`src/rtl/hazard_stall_unit.sv`:
```
// -----------------------------------------------------------------------------
// hazard_stall_unit
//
// Producer-side hazard controller for a 5-stage RISC-V pipeline. Handles the
// hazards that operand forwarding cannot resolve:
//   * load-use        : one-cycle stall of FETCH/DECODE plus a bubble in EXECUTE
//   * taken branch/jmp: flush of the two wrong-path instructions
//   * multi-cycle mul/div in EXECUTE: FSM-controlled freeze with a watchdog
// Also keeps saturating counts of stalled and flushed DECODE cycles.
//
// Ports:
//   clk, rst_n                       clock (rising edge), async active-low reset
//   Rs1_DECODE, Rs2_DECODE           source registers of the DECODE instruction
//   UseRs1_DECODE, UseRs2_DECODE     DECODE instruction really reads rs1 / rs2
//   MemRead_EXECUTE                  EXECUTE instruction is a load
//   RegWrite_EXECUTE                 EXECUTE instruction writes rd
//   WriteRegister_EXECUTE            rd of the EXECUTE instruction
//   PCSrc_EXECUTE                    branch taken / jump resolved in EXECUTE
//   MulDivStart_EXECUTE              one-cycle pulse: mul/div entered EXECUTE
//   MulDivDone                       mul/div result valid this cycle
//   Stall_FETCH/DECODE/EXECUTE       hold PC, IF/ID, ID/EX
//   Flush_DECODE/EXECUTE/MEMORYACCESS clear IF/ID, ID/EX, EX/MEM
//   MulDivBusy                       FSM is waiting for the mul/div unit
//   MdTimeout                        sticky watchdog error flag
//   StallCount, FlushCount           saturating event counters
// -----------------------------------------------------------------------------
module hazard_stall_unit #(
  parameter int MD_TIMEOUT = 64,
  parameter int TMO_W      = 8,
  parameter int COUNT_W    = 16
) (
  input  logic               clk,
  input  logic               rst_n,
  input  logic [4:0]         Rs1_DECODE,
  input  logic [4:0]         Rs2_DECODE,
  input  logic               UseRs1_DECODE,
  input  logic               UseRs2_DECODE,
  input  logic               MemRead_EXECUTE,
  input  logic               RegWrite_EXECUTE,
  input  logic [4:0]         WriteRegister_EXECUTE,
  input  logic               PCSrc_EXECUTE,
  input  logic               MulDivStart_EXECUTE,
  input  logic               MulDivDone,
  output logic               Stall_FETCH,
  output logic               Stall_DECODE,
  output logic               Stall_EXECUTE,
  output logic               Flush_DECODE,
  output logic               Flush_EXECUTE,
  output logic               Flush_MEMORYACCESS,
  output logic               MulDivBusy,
  output logic               MdTimeout,
  output logic [COUNT_W-1:0] StallCount,
  output logic [COUNT_W-1:0] FlushCount
);

  typedef enum logic {
    RUN    = 1'b0,
    MDBUSY = 1'b1
  } state_t;

  localparam logic [TMO_W-1:0]   WD_LAST = TMO_W'(MD_TIMEOUT - 1);
  localparam logic [COUNT_W-1:0] CNT_MAX = {COUNT_W{1'b1}};

  state_t             r_state;
  logic [TMO_W-1:0]   r_wdog;
  logic               r_md_timeout;
  logic [COUNT_W-1:0] r_stall_cnt;
  logic [COUNT_W-1:0] r_flush_cnt;

  logic w_lu;
  logic w_wd_expired;
  logic w_stall_f, w_stall_d, w_stall_e;
  logic w_flush_d, w_flush_e, w_flush_m;
  logic w_busy;

  // Load-use: a load in EXECUTE writes a register the DECODE instruction reads.
  // x0 is never a real destination, so it never stalls.
  assign w_lu = MemRead_EXECUTE && RegWrite_EXECUTE &&
                (WriteRegister_EXECUTE != 5'd0) &&
                ((UseRs1_DECODE && (Rs1_DECODE == WriteRegister_EXECUTE)) ||
                 (UseRs2_DECODE && (Rs2_DECODE == WriteRegister_EXECUTE)));

  assign w_wd_expired = (r_wdog == WD_LAST);

  always_comb begin
    w_stall_f = 1'b0;
    w_stall_d = 1'b0;
    w_stall_e = 1'b0;
    w_flush_d = 1'b0;
    w_flush_e = 1'b0;
    w_flush_m = 1'b0;
    w_busy    = 1'b0;
    case (r_state)
      RUN: begin
        if (MulDivStart_EXECUTE) begin
          // Freeze everything up to EXECUTE; EX/MEM gets bubbles meanwhile.
          w_stall_f = 1'b1;
          w_stall_d = 1'b1;
          w_stall_e = 1'b1;
          w_flush_m = 1'b1;
        end else if (PCSrc_EXECUTE) begin
          // DECODE holds a wrong-path instruction, so a load-use match is moot.
          w_flush_d = 1'b1;
          w_flush_e = 1'b1;
        end else if (w_lu) begin
          w_stall_f = 1'b1;
          w_stall_d = 1'b1;
          w_flush_e = 1'b1;
        end
      end
      MDBUSY: begin
        w_busy = 1'b1;
        // Release on completion or on watchdog expiry; otherwise keep frozen.
        if (!MulDivDone && !w_wd_expired) begin
          w_stall_f = 1'b1;
          w_stall_d = 1'b1;
          w_stall_e = 1'b1;
          w_flush_m = 1'b1;
        end
      end
      default: ;
    endcase
  end

  // Reset forces the controls low immediately, independent of the inputs.
  assign Stall_FETCH        = rst_n & w_stall_f;
  assign Stall_DECODE       = rst_n & w_stall_d;
  assign Stall_EXECUTE      = rst_n & w_stall_e;
  assign Flush_DECODE       = rst_n & w_flush_d;
  assign Flush_EXECUTE      = rst_n & w_flush_e;
  assign Flush_MEMORYACCESS = rst_n & w_flush_m;
  assign MulDivBusy         = rst_n & w_busy;
  assign MdTimeout          = r_md_timeout;
  assign StallCount         = r_stall_cnt;
  assign FlushCount         = r_flush_cnt;

  always_ff @(posedge clk or negedge rst_n) begin
    if (!rst_n) begin
      r_state      <= RUN;
      r_wdog       <= '0;
      r_md_timeout <= 1'b0;
      r_stall_cnt  <= '0;
      r_flush_cnt  <= '0;
    end else begin
      case (r_state)
        RUN: begin
          if (MulDivStart_EXECUTE) begin
            r_wdog  <= '0;
            r_state <= MDBUSY;
          end
        end
        MDBUSY: begin
          if (MulDivDone) begin
            r_state <= RUN;
          end else if (w_wd_expired) begin
            r_md_timeout <= 1'b1;
            r_state      <= RUN;
          end else begin
            r_wdog <= r_wdog + TMO_W'(1);
          end
        end
        default: r_state <= RUN;
      endcase

      if (w_stall_d && (r_stall_cnt != CNT_MAX))
        r_stall_cnt <= r_stall_cnt + COUNT_W'(1);
      if (w_flush_d && (r_flush_cnt != CNT_MAX))
        r_flush_cnt <= r_flush_cnt + COUNT_W'(1);
    end
  end

endmodule

```
`config.mk`:
```
export PLATFORM = asap7
export DESIGN_NAME = hazard_stall_unit
export DESIGN_NICKNAME = d
export VERILOG_FILES = /design/src/rtl/hazard_stall_unit.sv
export SDC_FILE = /design/constraint.sdc
export NUM_CORES = 1
export LEC_CHECK = 0
export BUFFER_PORTS_ARGS = -buffer_cell BUFx2_ASAP7_75t_R
export CORE_MARGIN = 1
export CORE_UTILIZATION = 51
export CORNER = WC
export CTS_BUF_LIST = BUFx4_ASAP7_75t_R
export DETAILED_ROUTE_END_ITERATION = 10
export PLACE_DENSITY = 0.83
export REMOVE_ABC_BUFFERS = 1
export SYNTH_ARGS = -nofsm -noshare
export SYNTH_HDL_FRONTEND = slang
export SYNTH_SLANG_ARGS = --single-unit
```
`constraint.sdc`:
```
# times in ps, capacitances in fF
create_clock -name clk -period 470 [get_ports clk]
set_clock_uncertainty 5 [all_clocks]
set_input_delay 94 -clock clk [delete_from_list [all_inputs] [get_ports clk]]
set_output_delay 94 -clock clk [all_outputs]
set_load 0.5 [all_outputs]
```
`asap7_excerpts/config.mk`:
```
# Excerpt of asap7/config.mk
# A value set with ?= is a default, which the design's own settings replace.
export DONT_USE_CELLS          = *x1p*_ASAP7* *xp*_ASAP7*
export DONT_USE_CELLS          += SDF* ICG*
export MIN_ROUTING_LAYER       ?= M2
export MIN_CLK_ROUTING_LAYER   ?= M4
export MAX_ROUTING_LAYER       ?= M7
```
`asap7_excerpts/tech.lef`:
```
# Excerpt of asap7/lef/asap7_tech_1x_201209.lef
LAYER M2
  TYPE ROUTING ;
  DIRECTION HORIZONTAL ;
  WIDTH 0.018 ;
  PITCH 0.045 0.036 ;
END M2
LAYER M3
  TYPE ROUTING ;
  DIRECTION VERTICAL ;
  PITCH 0.036 ;
  WIDTH 0.018 ;
END M3
LAYER M4
  TYPE ROUTING ;
  DIRECTION HORIZONTAL ;
  PITCH 0.048 ;
  WIDTH 0.024 ;
END M4
LAYER M5
  TYPE ROUTING ;
  DIRECTION VERTICAL ;
  PITCH 0.048 ;
  WIDTH 0.024 ;
END M5
LAYER M6
  TYPE ROUTING ;
  DIRECTION HORIZONTAL ;
  PITCH 0.064 ;
  WIDTH 0.032 ;
END M6
LAYER M7
  TYPE ROUTING ;
  DIRECTION VERTICAL ;
  PITCH 0.064 ;
  WIDTH 0.032 ;
  TYPE ROUTING ;
  DIRECTION VERTICAL ;
END M7
# Excerpt of asap7/lef/asap7sc7p5t_28_R_1x_220121a.lef
SITE asap7sc7p5t
  CLASS CORE ;
  SIZE 0.054 BY 0.270 ;
END asap7sc7p5t
```
`asap7_excerpts/setRC.tcl`:
```
# Excerpt of asap7/setRC.tcl
# Resistance in kohm and capacitance in fF, per um of wire. Final timing uses extracted values instead.
set_layer_rc -layer M2 -resistance 4.62311E-02 -capacitance 1.84542E-01
set_layer_rc -layer M3 -resistance 3.63251E-02 -capacitance 1.53955E-01
set_layer_rc -layer M4 -resistance 2.03083E-02 -capacitance 1.89434E-01
set_layer_rc -layer M5 -resistance 1.93005E-02 -capacitance 1.71593E-01
set_layer_rc -layer M6 -resistance 1.18619E-02 -capacitance 1.76146E-01
set_layer_rc -layer M7 -resistance 1.25311E-02 -capacitance 1.47030E-01
set_wire_rc -signal -resistance 3.23151E-02 -capacitance 1.73323E-01
set_wire_rc -clock -resistance 5.13971E-02 -capacitance 1.44549E-01
```
`asap7_excerpts/cells.lib`:
```
/* Parts of the Liberty data used for synthesis and timing (excerpt, values as in the source).
   Cells: for some kinds of gate, the type with the most total area after synthesis of run 1. It
   also covers part of the worst setup path after layout of run 1. Delay tables are given for some
   arcs of that path. The other tables are samples, cut to their first index points. Units and
   nominal conditions, the same in each file, are given once. Other cells, attributes and tables are
   omitted. */
/* asap7/lib/NLDM/asap7sc7p5t_INVBUF_RVT_SS_nldm_220122.lib.gz */
library (asap7sc7p5t_INVBUF_RVT_SS_nldm_211120) {
  delay_model : table_lookup;
  capacitive_load_unit (1,ff);
  leakage_power_unit : "1pW";
  time_unit : "1ps";
  voltage_unit : "1V";
  nom_temperature : 100;
  nom_voltage : 0.63;
  operating_conditions (PVT_0P63V_100C) {
    process : 1;
    temperature : 100;
    voltage : 0.63;
  }
  lu_table_template (delay_template_7x7_x1) {
    variable_1 : input_net_transition;
    variable_2 : total_output_net_capacitance;
  }
  cell (INVx1_ASAP7_75t_R) {
    area : 0.04374;
    leakage_power () {
      value : 707.158;
    }
    pin (Y) {
      direction : output;
      function : "!A";
      max_capacitance : 46.08;
    }
    pin (A) {
      direction : input;
      capacitance : 0.578766;
      rise_capacitance : 0.578766;
      fall_capacitance : 0.578112;
    }
  }
  cell (INVx2_ASAP7_75t_R) {
    area : 0.05832;
    pin (Y) {
      direction : output;
      function : "!A";
      max_capacitance : 92.16;
      timing () {
        related_pin : "A";
        timing_sense : negative_unate;
        timing_type : combinational;
        cell_fall (delay_template_7x7_x1) {
          index_1 ("5, 10, 20, 40, 80, 160, 320");
          index_2 ("1.44, 2.88, 5.76, 11.52, 23.04, 46.08, 92.16");
          values ( \
            "7.64839, 11.1772, 18.1694, 32.1173, 59.9632, 115.725, 227.122", \
            "9.46342, 13.0007, 20.0403, 33.9318, 61.8148, 117.44, 228.859", \
            "12.669, 16.7959, 23.8112, 37.7325, 65.6073, 121.241, 232.515", \
            "17.0873, 22.8326, 31.5101, 45.5291, 73.4547, 129.268, 240.304", \
            "23.0666, 31.2309, 43.3065, 60.842, 88.9141, 143.928, 254.577", \
            "31.041, 42.288, 59.2652, 84.1483, 119.386, 175.811, 286.956", \
            "41.5641, 57.5085, 81.2322, 115.708, 165.692, 236.708, 349.171" \
          );
        }
      }
    }
    pin (A) {
      direction : input;
      capacitance : 1.10936;
      rise_capacitance : 1.10936;
      fall_capacitance : 1.10765;
    }
  }
}
/* asap7/lib/NLDM/asap7sc7p5t_SEQ_RVT_SS_nldm_220123.lib */
library (asap7sc7p5t_SEQ_RVT_SS_nldm_220123) {
  power_lut_template (passive_power_template_7x1) {
    variable_1 : input_transition_time;
  }
  cell (DFFASRHQNx1_ASAP7_75t_R) {
    area : 0.37908;
    leakage_power () {
      value : 4004.39;
    }
    pin (QN) {
      direction : output;
      function : "IQN";
      max_capacitance : 46.08;
    }
    pin (CLK) {
      direction : input;
      capacitance : 0.433982;
      rise_capacitance : 0.433982;
      fall_capacitance : 0.433396;
      internal_power () {
        when : "(!D * !RESETN * !SETN * !QN)";
        rise_power (passive_power_template_7x1) {
          index_1 ("5, 10, 20");
          values ( \
            "0.212268, 0.210696, 0.208206" \
          );
        }
      }
    }
    pin (D) {
      direction : input;
      capacitance : 0.527811;
      rise_capacitance : 0.527811;
      fall_capacitance : 0.521693;
    }
    pin (RESETN) {
      direction : input;
      capacitance : 0.704025;
      rise_capacitance : 0.704025;
      fall_capacitance : 0.701066;
    }
    pin (SETN) {
      direction : input;
      capacitance : 1.02641;
      rise_capacitance : 1.02641;
      fall_capacitance : 1.0259;
    }
    ff (IQN,IQNN) {
      clear : "!SETN";
      clocked_on : "CLK";
      next_state : "!D";
      preset : "!RESETN";
    }
  }
}
/* asap7/lib/NLDM/asap7sc7p5t_SIMPLE_RVT_SS_nldm_211120.lib.gz */
library (asap7sc7p5t_SIMPLE_RVT_SS_nldm_211120) {
  lu_table_template (delay_template_7x7_x1) {
    variable_1 : input_net_transition;
    variable_2 : total_output_net_capacitance;
  }
  power_lut_template (power_template_7x7_x1) {
    variable_1 : input_transition_time;
    variable_2 : total_output_net_capacitance;
  }
  cell (NOR2x1_ASAP7_75t_R) {
    area : 0.08748;
    pin (Y) {
      direction : output;
      function : "(!A * !B)";
      max_capacitance : 46.08;
      timing () {
        related_pin : "B";
        timing_sense : negative_unate;
        timing_type : combinational;
        cell_rise (delay_template_7x7_x1) {
          index_1 ("5, 10, 20, 40, 80, 160, 320");
          index_2 ("0.72, 1.44, 2.88, 5.76, 11.52, 23.04, 46.08");
          values ( \
            "12.1889, 16.9342, 26.1668, 44.5129, 81.1016, 154.208, 300.317", \
            "13.4956, 18.2622, 27.5688, 45.9378, 82.7083, 155.675, 301.895", \
            "16.5138, 21.2471, 30.6211, 48.9933, 85.4895, 158.619, 304.702", \
            "20.4932, 26.8619, 36.9603, 55.316, 91.9271, 164.929, 310.919", \
            "25.4163, 33.7926, 47.462, 68.3238, 104.858, 177.894, 323.032", \
            "30.898, 42.3245, 60.5409, 88.2329, 130.883, 203.894, 349.498", \
            "36.5327, 51.5052, 75.9461, 112.316, 169.817, 256.109, 400.973" \
          );
        }
      }
    }
    pin (A) {
      direction : input;
      capacitance : 0.940205;
      rise_capacitance : 0.913092;
      fall_capacitance : 0.940205;
    }
    pin (B) {
      direction : input;
      capacitance : 0.955654;
      rise_capacitance : 0.955654;
      fall_capacitance : 0.953931;
    }
  }
  cell (XNOR2x2_ASAP7_75t_R) {
    area : 0.16038;
    leakage_power () {
      value : 3279.96;
    }
    pin (Y) {
      direction : output;
      function : "(A * B) + (!A * !B)";
      max_capacitance : 92.16;
      internal_power () {
        related_pin : "B";
        when : "!A";
        rise_power (power_template_7x7_x1) {
          index_1 ("5, 10");
          index_2 ("1.44, 2.88");
          values ( \
            "0.379542, 0.384957", \
            "0.376069, 0.38137" \
          );
        }
      }
    }
    pin (A) {
      direction : input;
      capacitance : 0.902191;
      rise_capacitance : 0.901377;
      fall_capacitance : 0.902191;
    }
    pin (B) {
      direction : input;
      capacitance : 0.858791;
      rise_capacitance : 0.858791;
      fall_capacitance : 0.773648;
    }
  }
}
```
# --- Yosys cells after proc, flatten, opt, wreduce, memory -nomap -nowiden ---
# Index checks and enable logic that the tools add are counted.
word_totals:
  n_memories: 0
  rom_bits: 0
  reg_bits: 42
  latchBits: 0
  wordCells: 58
  output_inout_bits: 40
  mem_bits_rw: 0
  inputBits: 24
op_classes:
  eq_ne: 8
  order_cmp: 0
  n_shift: 0
  n_reduce_logical: 14
  bitwise_logic: 7
  n_div: 0
  muxes: 21
  n_addsub: 3
  mul: 0
op_table:
  columns: ["cell", "count"]
  rows:
  - ["$add 16x1->16 const B", 2]
  - ["$ne 16x16->1 const B", 2]
  - ["$mux 8", 3]
  - ["$pmux 8 s2", 1]
  - ["$mux 1", 14]
  - ["$eq 5x5->1", 2]
  - ["$add 8x1->8 const B", 1]
  - ["$eq 8x6->1 const B", 1]
  - ["$logic_and 1x1->1", 8]
  - ["$ne 2x2->1 const B", 3]
  - ["$pmux 1 s2", 3]
  - ["$reduce_and 3->1", 2]
  - ["$and 1x1->1", 5]
  - ["$reduce_bool 5->1", 1]
  - ["$logic_not 1->1", 2]
  - ["$not 1->1", 2]
  - ["$logic_or 1x1->1", 1]

# --- Logic depth before layout (Yosys ltp) ---
# Gate-level depths: netlist of run 1.
logic_depth:
  word_depth: 9
  ltp_mapped: 8
  depth_no_buf: 7

# --- Worst setup path before layout of run 1 ---
# No wires, ideal clock.
synth_path:
  kind: "reg2out"
  start: "reg r_wdog[0]"
  end: "out Stall_FETCH"
  stages_incl_launch_ff: 9
  t_arrival_ps: 399.0
  path_buffers: 2
  required_time_ps: 371.0
  path_slack_ps: -28.0
  path_cell_list: "DFFASRHQNx1 > BUFx2 > OR3x1 > OA31x2 > NOR2x1 > INVx2 > AO21x1 > AND2x2 > BUFx2"
synth_between:
  elab_chain_cells: 6
synth_lines:
  columns: ["item", "line_no", "source"]
  rows:
  - ["from (decl)", "65", "logic [TMO_W-1:0] r_wdog;"]
  - ["from (signal assigned)", "159", "r_wdog <= r_wdog + TMO_W'(1);"]
  - ["$eq 8x6->1", "83", "assign w_wd_expired = (r_wdog == WD_LAST);"]
  - ["$logic_not 1->1", "114", "if (!MulDivDone && !w_wd_expired) begin"]
  - ["$logic_and 1x1->1", "114", null]
  - ["$mux 1", null, null]
  - ["$pmux 1 s2", null, null]
  - ["$and 1x1->1", null, null]
  - ["to (decl)", "44", "output logic Stall_FETCH,"]
# No other way between the ends.

# --- Worst setup path in the final report of run 1 ---
layout_path:
  start: "reg r_wdog[3]"
  end: "out Stall_DECODE"
layout_between:
  elab_chain_cells: 6
layout_lines:
  columns: ["item", "line_no", "source"]
  rows:
  - ["$eq 8x6->1", "83", null]
  - ["$logic_not 1->1", "114", null]
  - ["$logic_and 1x1->1", "114", null]
  - ["$mux 1", "114", null]
  - ["$pmux 1 s2", "93", "case (r_state)"]
  - ["$and 1x1->1", "127", "assign Stall_DECODE = rst_n & w_stall_d;"]
  - ["to (decl)", "45", "output logic Stall_DECODE,"]
# No other way between the ends.

# --- Cells and area after synthesis of run 1, for the excerpt's cell types ---
synth_cell_usage:
  columns: ["cell", "count", "total_area_um2"]
  rows:
  - ["DFFASRHQNx1", 42, 15.921]
  - ["XNOR2x2", 24, 3.849]
  - ["INVx1", 43, 1.881]
  - ["NOR2x1", 11, 0.962]
  - ["INVx2", 2, 0.117]
  - ["types not in the excerpt (26)", 113, 12.014]
  - ["total", 235, 34.744]

# --- Cell delays on the worst setup path of the routed design of run 1 ---
# Extracted parasitics: loads include the wires, and delays are computed at the effective capacitance, not at the whole load.
layout_path_start:
  kind: "reg2out"
  launch_clk_at_ps: 82.2
layout_arcs:
  columns: ["cell", "arc", "edges", "wire_delay_in_ps", "in_slew_ps", "output_load_fF", "cell_delay_ps", "t_out_ps"]
  rows:
  - ["DFFASRHQNx1", "CLK -> QN", "rise -> fall", 0.0, 39.4, 1.89, 106.3, 188.6]
  - ["OR3x1", "A -> Y", "fall -> fall", 0.1, 50.4, 1.59, 57.7, 246.4]
  - ["OA31x2", "A2 -> Y", "fall -> fall", 0.1, 28.3, 1.64, 42.4, 288.9]
  - ["NOR2x1", "B -> Y", "fall -> rise", 0.2, 21.5, 1.85, 24.3, 313.4]
  - ["INVx2", "A -> Y", "rise -> fall", 0.1, 34.7, 1.20, 15.0, 328.6]
  - ["AO21x1", "B -> Y", "fall -> fall", 0.0, 14.5, 1.15, 36.4, 365.0]
  - ["AND2x2", "B -> Y", "fall -> fall", 0.1, 19.6, 1.83, 34.7, 399.8]
  - ["BUFx3", "A -> Y", "fall -> fall", 0.3, 18.6, 0.73, 27.9, 428.0]
layout_path_end:
  t_arrival_ps: 428.1
  required_time_ps: 371.0
  path_slack_ps: -57.1

==> results of run 1 <==
-- repair_timing --
item                                    in CTS  in global routing
cloned                                       0                  1
gates resized for setup                      4                  7
pin swaps                                    7                 10
setup buffers                                8                 11
hold buffers                                 0                  0
endpoints found under the setup margin       9                 22
-- logic make-up after synthesis --
| kind of cell | share of synthesized area [%] |
|---|---|
| AOI/OAI and AO/OA | 8.14 |
| xor gates and xnor gates | 15.0 |
| buffers and inverters | 7.34 |
| DFF | 45.8 |
| other | 0.126 |
| and+or+nand+nor | 23.5 |
-- worst reg2reg max path, delay by kind of cell, from the launching register on --
family	cells	stage delay [ps]
XOR/XNOR	1	19
AO/OA/AOI/OAI	2	109
AND/OR/NAND/NOR	3	181
flip-flops	1	100
buffers and inverters	1	36
-- layer usage --
metal  up-vias  GRT usage (%)
M7           -              0
M6           0              0
M5           0           4.02
M4          49           2.63
M3         161           17.0
M2        1425           16.5
M1        1048              -
-- metrics by stage --
stage	area, sq um	hold WS [ps]	setup WS (ps)
after global routing	47.8	0.454	-69.3
after detailed placement	45.3	86.9	-15.3
after global placement	45.3	85.8	-11.5
after floorplan	36.0	60.8	-22.2
final	47.8	2.62	-57.1
after CTS	46.8	2.09	-54.7
-- path summary, 6_finish.rpt --
check | startpoint | to | slack [ps] | depth (start not counted)
max in group asynchronous | rst_n | r_wdog[6] | 335 | 2
setup reg to reg | StallCount[6] | StallCount[2] | -8 | 7
hold reg to reg | StallCount[12] | StallCount[12] | 85 | 1
min in group clk | MulDivStart_EXECUTE | r_wdog[1] | 59 | 3
setup / recovery | r_wdog[3] | Stall_DECODE | -57 | 7
hold / removal | rst_n | FlushCount[14] | 3 | 1
-- state kept, by name, indices dropped and copies added, names as in the netlist --
signal      cells
r_wdog          8
MdTimeout       1
StallCount     16
r_state         1
FlushCount     16
-- synth_stat cells (2+ instances only) --
master	n
INVx1	43
DFFASRHQNx1	42
XNOR2x2	24
AND2x2	14
NOR2x1	11
OR4x1	11
AND3x1	10
OR3x1	9
AND4x1	8
AO21x1	6
AOI21x1	6
NAND2x1	6
OAI21x1	6
XNOR2x1	6
OR2x2	5
OR5x1	5
BUFx2	4
NOR3x1	3
INVx2	2
OA21x2	2
XOR2x2	2
-- power groups by stage --
stage	Sequential, mW	Clock [mW]	Combinational [mW]
after global placement	0.113	0	0.129
after CTS	0.111	0.0473	0.135
after global routing	0.112	0.0500	0.145
after detailed placement	0.113	0	0.131
final	0.111	0.0467	0.137
after floorplan	0.122	0	0.0663
-- final cells by class --
cell class	instances	area (sq um)
fill	363	18.7
multi-input combinational	143	16.3
sequential	42	15.9
timing repair buffer	122	9.21
inverter	45	2.00
tie	42	1.84
tap	60	1.75
clock buffer	5	0.510
clock inverter	3	0.248
==> flow_summary_export.csv, run 1 <==
group,metric,value,unit
pwr,p_int,0.191,mW
logic_synthesis,synth_top_area_cell,"DFFASRHQNx1",
pwr,p_total,0.295,mW
routing,num_vias,2683,
floorplanning,ioPinCount,64,
pwr,irDropWorstVdd,1.61,mV
logic_synthesis,synth_seq_cells,42,
sta,setup_ws,-57.1,ps
global_route,gr-total-overflow,0,
sta,fmax,1900,MHz
sta,rsz0062_at_grt,"true",
finish,layout_common_cells,"112 x BUFx2, 43 x INVx1, 42 x DFFASRHQNx1, 42 x TIEHIx1, 24 x XNOR2x2",
worst_setup_path,crit_family,"simple AND/OR/NAND/NOR gates",
clock_network,root_buffer,"BUFx4",
routing,drt-m2-wl,222,um
global_route,grtUsageTotal,8.20,%
job,maxCapViolCount,0,
finish,antenna_cells,0,
routing,drc,0,
sta,final_hold_viol_count,0,
worst_setup_path,crit_buf_inv,2,
worst_setup_path,cp.required,371,ps
routing,wl_m3,356,um
pwr,p_seq_share,37.6,%
sta,slew_headroom,59.9,%
global_route,grt_max_degree,20,
clock_network,cts_buffer_depth,2,
logic_synthesis,netlist_instances,235,
logic_synthesis,synth_warnings,1,
place,hpwl,540,um
floorplanning,num_rows,30,
floorplanning,placeableCoreArea,66.5,sq um
routing,wl_per_cell,1.50,um
pwr,leakagePower,498,nW
routing,dr.pass1.iters,2,
worst_setup_path,critPathArrivalTime,428,ps
routing,ant_nets,0,
logic_synthesis,synth_area_per_cell,0.148,sq um
routing,dr_wl_m4,70,um
sta,finalCritPeriodShare,112,%
pwr,pwr-share-comb,46.6,%
global_route,grt_pass1_wl,1.09,mm
logic_synthesis,synth_cell_types,31,
place,gp_congestion,0.540,
floorplanning,die-area,105,sq um
worst_setup_path,path_max_fanout,3,
routing,wl,695,um
pwr,p_clk_share,15.8,%
sta,tightest_slew,128,ps
place,place_inst,435,
clock_network,cts_tree,"done",
clock_network,clk_latency,82,ps
sta,slew_violations,0,
finish,final_common_cell,"BUFx2",
finish,layout-drive-gt1-share,46.3,%
logic_synthesis,ys.flop_type,"DFFASRHQNx1",
worst_setup_path,cp-end-kind,"output port",
clock_network,htreeDepth,2,
finish,post-route-util,71.9,%
pwr,p_sw,0.103,mW
worst_setup_path,crit_path_max_incr_delay,106,ps
finish,fin_cells,462,
finish,syn_to_final_growth,37.6,%
logic_synthesis,synth_area_leaders,"DFFASRHQNx1 46%, XNOR2x2 11%, INVx1 5.4%",
global_route,grt_pass1_vias,2618,
logic_synthesis,yosys.area.top_type_share,45.8,%
clock_network,cts_buffers,5,
logic_synthesis,async_flop_share,100,%
run_status,status,"complete, but fails checks",
logic_synthesis,synth-seq-area-share,45.8,%
finish,final_nets,425,
routing,drtIter0Drc,40,
pwr,swShare,34.9,%
worst_setup_path,critPathSlowestCell,"DFFASRHQNx1",
routing,top_layer,"M5",
sta,tns,-251,ps
sta,setup_viol,11,
pwr,power_density,6170,mW/mm^2
clock_network,cts.clk_slew.worst_paths,39,ps
run_status,violations,"setup timing",
worst_setup_path,critical_path.cell_chain,"OR3x1 > OA31x2 > NOR2x1 > INVx2 > AO21x1 > AND2x2 > BUFx3",
logic_synthesis,syn_area,34.7,sq um
sta,min_period,527,ps
worst_setup_path,start_kind,"register",
routing,viasPerCell,5.81,
worst_setup_path,path_class,"register to output port",
place,portBuffers,63,
clock_network,cts.sinks,42,
floorplanning,die_w,10.3,um
floorplanning,fp.dieH,10.3,um
floorplanning,start_util,52.3,%
hold_path,hp-class,"primary input to asynchronous set/reset pin",
(Power assumes the default switching activity.)
==> run 2: changes to the inputs <==
--- a/config.mk
+++ b/config.mk
@@ -7,12 +7,14 @@
 export LEC_CHECK = 0
 export BUFFER_PORTS_ARGS = -buffer_cell BUFx2_ASAP7_75t_R
 export CORE_MARGIN = 1
-export CORE_UTILIZATION = 51
+export CORE_UTILIZATION = 45
 export CORNER = WC
 export CTS_BUF_LIST = BUFx4_ASAP7_75t_R
 export DETAILED_ROUTE_END_ITERATION = 10
-export PLACE_DENSITY = 0.83
+export PLACE_DENSITY = 0.75
 export REMOVE_ABC_BUFFERS = 1
+export SETUP_SLACK_MARGIN = 50.0
+export SLEW_MARGIN = 20
 export SYNTH_ARGS = -nofsm -noshare
 export SYNTH_HDL_FRONTEND = slang
 export SYNTH_SLANG_ARGS = --single-unit
==> run 2 against run 1 <==
Compared with the run above: the run still ends with setup timing unresolved; critical path depth unchanged; sequential share of layout area fell by 2.0 points; die area grew 11%; flip-flop and latch count is the same.
==> flow_summary_export.csv, run 2 (same netlist as run 1, synthesis figures left out) <==
group,metric,value,unit
routing,viasPerCell,5.67,
worst_setup_path,cp-end-kind,"output port",
place,postPlaceCellArea,45.5,sq um
sta,min_period,517,ps
routing,wl_per_cell,1.49,um
worst_setup_path,cp.required,371,ps
global_route,grt_max_degree,20,
sta,setup_ws,-46.6,ps
place,portBuffers,63,
pwr,p_total,0.306,mW
hold_path,hp-class,"primary input to asynchronous set/reset pin",
routing,drtIter0Drc,63,
clock_network,cts.sinks,42,
clock_network,cts_tree,"done",
sta,tns,-227,ps
worst_setup_path,path_max_fanout,2,
worst_setup_path,critPathArrivalTime,418,ps
place,pre_cts_ws,-11.7,ps
finish,layout_common_cells,"119 x BUFx2, 42 x DFFASRHQNx1, 42 x TIEHIx1, 42 x INVx1, 24 x XNOR2x2",
floorplanning,ioPinCount,64,
finish,syn_to_final_growth,46.3,%
clock_network,clk_latency,83,ps
finish,final_nets,449,
finish,layout-drive-gt1-share,50.2,%
routing,ant_nets,0,
worst_setup_path,start_kind,"register",
routing,wl,728,um
run_status,status,"complete, but fails checks",
finish,antenna_cells,0,
worst_setup_path,crit_path_max_incr_delay,103,ps
routing,num_vias,2780,
finish,post-route-util,67.3,%
worst_setup_path,r2r_end,"r_wdog[5]",
floorplanning,placeableCoreArea,75.6,sq um
sta,finalCritPeriodShare,110,%
job,maxCapViolCount,0,
global_route,grtUsageTotal,7.75,%
sta,final_hold_viol_count,0,
worst_setup_path,critPathSlowestCell,"DFFASRHQNx1",
sta,slew_violations,0,
sta,setup_viol,14,
finish,nFillCells,384,
pwr,power_density,6020,mW/mm^2
sta,rsz0062_at_grt,"true",
run_status,violations,"setup timing",
global_route,gr-total-overflow,0,
sta,tightest_slew,128,ps
finish,final_common_cell,"BUFx2",
routing,drc,0,
worst_setup_path,critical_path.cell_chain,"OR3x1 > OA31x2 > NOR2x1 > INVx2 > AO21x1 > AND2x2 > BUFx3",
sta,fmax,1940,MHz
place,place_inst,440,
global_route,grt_pass1_wl,1.15,mm
routing,dr.pass1.iters,4,
floorplanning,num_rows,32,
floorplanning,die_w,10.8,um
clock_network,cts_buffer_depth,2,
place,hpwl,544,um
pwr,leakagePower,567,nW
floorplanning,fp.dieH,10.8,um
floorplanning,start_util,46.0,%
clock_network,cts_buffers,5,
finish,final_area,50.8,sq um
worst_setup_path,r2r_cells,9,
worst_setup_path,path_class,"register to output port",
worst_setup_path,reg2reg_from,"r_state",
pwr,irDropWorstVdd,2.16,mV
clock_network,cts.clk_slew.worst_paths,38,ps
finish,fin_cells,490,
worst_setup_path,rrSetupSlack,-13,ps
clock_network,root_buffer,"BUFx4",
floorplanning,die-area,116,sq um
global_route,grt_pass1_vias,2763,
sta,finalHoldWorstSlack,37.1,ps
clock_network,htreeDepth,2,
place,gp_congestion,0.529,
sta,slew_headroom,59.9,%
run 2: per-layer routing:
metal  wire [um]  global-route usage, %
M3           380                   17.1
M5            46                   3.63
M6             0                      0
M7             0                      0
M2           228                   14.3
M4            73                   2.60
run 2: area by class of cell:
type | count | area, sq um | share of cell area (%)
inverter | 45 | 2.01 | 3.96
tie | 42 | 1.84 | 3.61
sequential | 42 | 15.9 | 31.3
timing repair buffer | 146 | 11.9 | 23.3
clock buffer | 5 | 0.510 | 1.00
tap | 64 | 1.87 | 3.67
clock inverter | 3 | 0.248 | 0.488
multi-input combinational | 143 | 16.6 | 32.6
run 2: worst max path at each step:
stage                                   from  cells past startpoint             to  slack, ps
finish                             r_wdog[0]                      7    Stall_FETCH        -47
floorplan                      StallCount[5]                      6  StallCount[9]        -22
detailed placement  WriteRegister_EXECUTE[4]                      7  StallCount[0]        -12
CTS                                r_wdog[0]                      7   Stall_DECODE        -49
global placement    WriteRegister_EXECUTE[4]                      7  StallCount[0]         -9
global route                       r_wdog[0]                      7   Stall_DECODE        -60
run 2: worst max-delay path, delay by kind of cell (launching register included):
kind	cells	cell delay (ps)
buf+inv	2	42
simple gates	3	113
flops	1	103
compound gates	2	78
run 2: timing repair:
item	CTS	global route
hold buffers	1	0
endpoints found under the hold margin	4	0
resized for setup	25	24
setup endpoints to repair	40	42
setup buffers	29	11
pin swaps	31	20
cloned	1	0
run 2: report_power, final:
group / internal (mW) / switching (mW) / total (mW)
combinational: 0.0833 / 0.0654 / 0.149
clock: 0.0176 / 0.0284 / 0.0461
sequential: 0.0991 / 0.0118 / 0.111
==> run 3: changes to the inputs <==
--- a/config.mk
+++ b/config.mk
@@ -11,7 +11,7 @@
 export CORNER = WC
 export CTS_BUF_LIST = BUFx4_ASAP7_75t_R
 export DETAILED_ROUTE_END_ITERATION = 10
-export PLACE_DENSITY = 0.75
+export PLACE_DENSITY = 0.73
 export REMOVE_ABC_BUFFERS = 1
 export SETUP_SLACK_MARGIN = 50.0
 export SLEW_MARGIN = 20
==> constraint.sdc (replaced) <==
# times in ps, capacitances in fF
create_clock -name clk -period 585 [get_ports clk]
set_clock_uncertainty 5 [all_clocks]
set_input_delay 117 -clock clk [delete_from_list [all_inputs] [get_ports clk]]
set_output_delay 117 -clock clk [all_outputs]
set_load 0.5 [all_outputs]
==> run 3 against run 2 <==
Compared with the run above: the run now ends clean; count of clock-buffer cells in the layout stayed put; critical path depth unchanged; first-iteration DRC count fell by 59%; critical endpoint unchanged; worst hold slack lost 15 ps.
==> flow_summary_export.csv, run 3 (same netlist as run 1, synthesis figures left out) <==
group,metric,value,unit
worst_setup_path,path_class,"register to output port",
sta,fmax,1790,MHz
routing,drc,0,
place,portBuffers,63,
finish,fin_cells,420,
worst_setup_path,cp-end-kind,"output port",
worst_setup_path,rrSetupSlack,64,ps
clock_network,cts.sinks,42,
finish,post-route-util,58.6,%
sta,setup_ws,27.7,ps
routing,num_vias,2528,
floorplanning,num_rows,32,
pwr,p_total,0.217,mW
clock_network,root_buffer,"BUFx4",
hold_path,hp-class,"primary input to asynchronous set/reset pin",
sta,finalCritPeriodShare,95.3,%
finish,antenna_cells,0,
sta,finalHoldWorstSlack,22.5,ps
floorplanning,fp.dieH,10.8,um
clock_network,cts.clk_slew.worst_paths,38,ps
clock_network,cts_buffers,5,
global_route,grt_max_degree,20,
routing,wl,638,um
finish,layout_common_cells,"75 x BUFx2, 43 x INVx1, 42 x DFFASRHQNx1, 42 x TIEHIx1, 24 x XNOR2x2",
finish,nFillCells,422,
sta,final_hold_viol_count,0,
global_route,grt_pass1_wl,1.03,mm
worst_setup_path,reg2reg_from,"StallCount[0]",
worst_setup_path,start_kind,"register",
worst_setup_path,critPathArrivalTime,435,ps
place,pre_cts_ws,59.7,ps
pwr,power_density,4900,mW/mm^2
pwr,leakagePower,430,nW
worst_setup_path,r2r_end,"StallCount[9]",
clock_network,hold_buffers,0,
finish,final_nets,379,
floorplanning,placeableCoreArea,75.6,sq um
sta,tightest_slew,130,ps
floorplanning,start_util,46.0,%
finish,layout-drive-gt1-share,39.6,%
sta,slew_headroom,59.5,%
sta,rsz0062_at_grt,"true",
finish,syn_to_final_growth,27.5,%
routing,wl_m3,324,um
floorplanning,ioPinCount,64,
place,gp_congestion,0.516,
floorplanning,die_w,10.8,um
routing,viasPerCell,6.02,
routing,dr.pass1.iters,2,
sta,slew_violations,0,
run_status,status,"complete, no violations",
worst_setup_path,cp.required,463,ps
finish,final_area,44.3,sq um
floorplanning,die-area,116,sq um
job,maxCapViolCount,0,
pwr,irDropWorstVdd,1.89,mV
sta,min_period,557,ps
global_route,grt_pass1_vias,2434,
routing,drtIter0Drc,26,
routing,drt-m2-wl,212,um
worst_setup_path,r2r_cells,6,
worst_setup_path,path_max_fanout,4,
global_route,gr-total-overflow,0,
routing,wl_per_cell,1.52,um
routing,dr_wl_m4,60,um
place,hpwl,506,um
sta,tns,0,ps
finish,final_common_cell,"BUFx2",
global_route,grtUsageTotal,6.96,%
clock_network,clk_latency,83,ps
place,place_inst,403,
clock_network,cts_tree,"done",
clock_network,cts_buffer_depth,2,
clock_network,htreeDepth,2,
place,postPlaceCellArea,42.8,sq um
sta,setup_viol,0,
routing,ant_nets,0,
-- run 3: area by class of cell --
| type | instances | area [sq um] | area share (%) |
|---|---|---|---|
| multi-input cells | 142 | 16.3 | 36.8 |
| flip-flops and latches | 42 | 15.9 | 35.9 |
| repair buffers | 77 | 5.64 | 12.7 |
| inverters | 45 | 2.00 | 4.51 |
| well taps | 64 | 1.87 | 4.21 |
| tie cells | 42 | 1.84 | 4.15 |
| clock buffers | 5 | 0.510 | 1.15 |
| clock inverters | 3 | 0.248 | 0.559 |
-- run 3: report_power, final --
| group | leakage, nW | total (mW) | internal, mW | switching, mW |
|---|---|---|---|---|
| clock | 12.1 | 0.0371 | 0.0141 | 0.0230 |
| combinational | 316 | 0.0832 | 0.0459 | 0.0369 |
| sequential | 102 | 0.0968 | 0.0796 | 0.0171 |
-- run 3: critical path, stage by stage, from the launching register on --
cell	delay [ps]
DFFASRHQNx1	113
OR3x1	60
OA31x2	47
NOR2x2	19
INVx2	13
AO21x1	38
AND2x2	34
BUFx3	27
-- run 3: worst max-delay path by stage --
stage,start,to,slack (ps),depth (start not counted)
after CTS,r_wdog[2],Stall_DECODE,28,7
after detailed placement,r_wdog[2],Stall_DECODE,60,7
after global routing,r_wdog[2],Stall_DECODE,13,7
after floorplan,r_wdog[0],Stall_DECODE,84,6
final,r_wdog[2],Stall_FETCH,28,7
after global placement,r_wdog[2],Stall_FETCH,66,7
-- run 3: what timing repair did --
action / in CTS / in global routing
gates resized for setup: 3 / 0
pin swaps: 1 / 1
endpoints found under the setup margin: 4 / 7
cloned: 0 / 0
setup buffers: 5 / 4
-- run 3: per-layer routing --
| layer | track usage (%) | part of all wire, % |
|---|---|---|
| M5 | 3.44 | 6.6 |
| M7 | 0 | 0 |
| M4 | 2.60 | 9.4 |
| M3 | 14.1 | 51 |
| M2 | 14.1 | 33 |
| M6 | 0 | 0 |
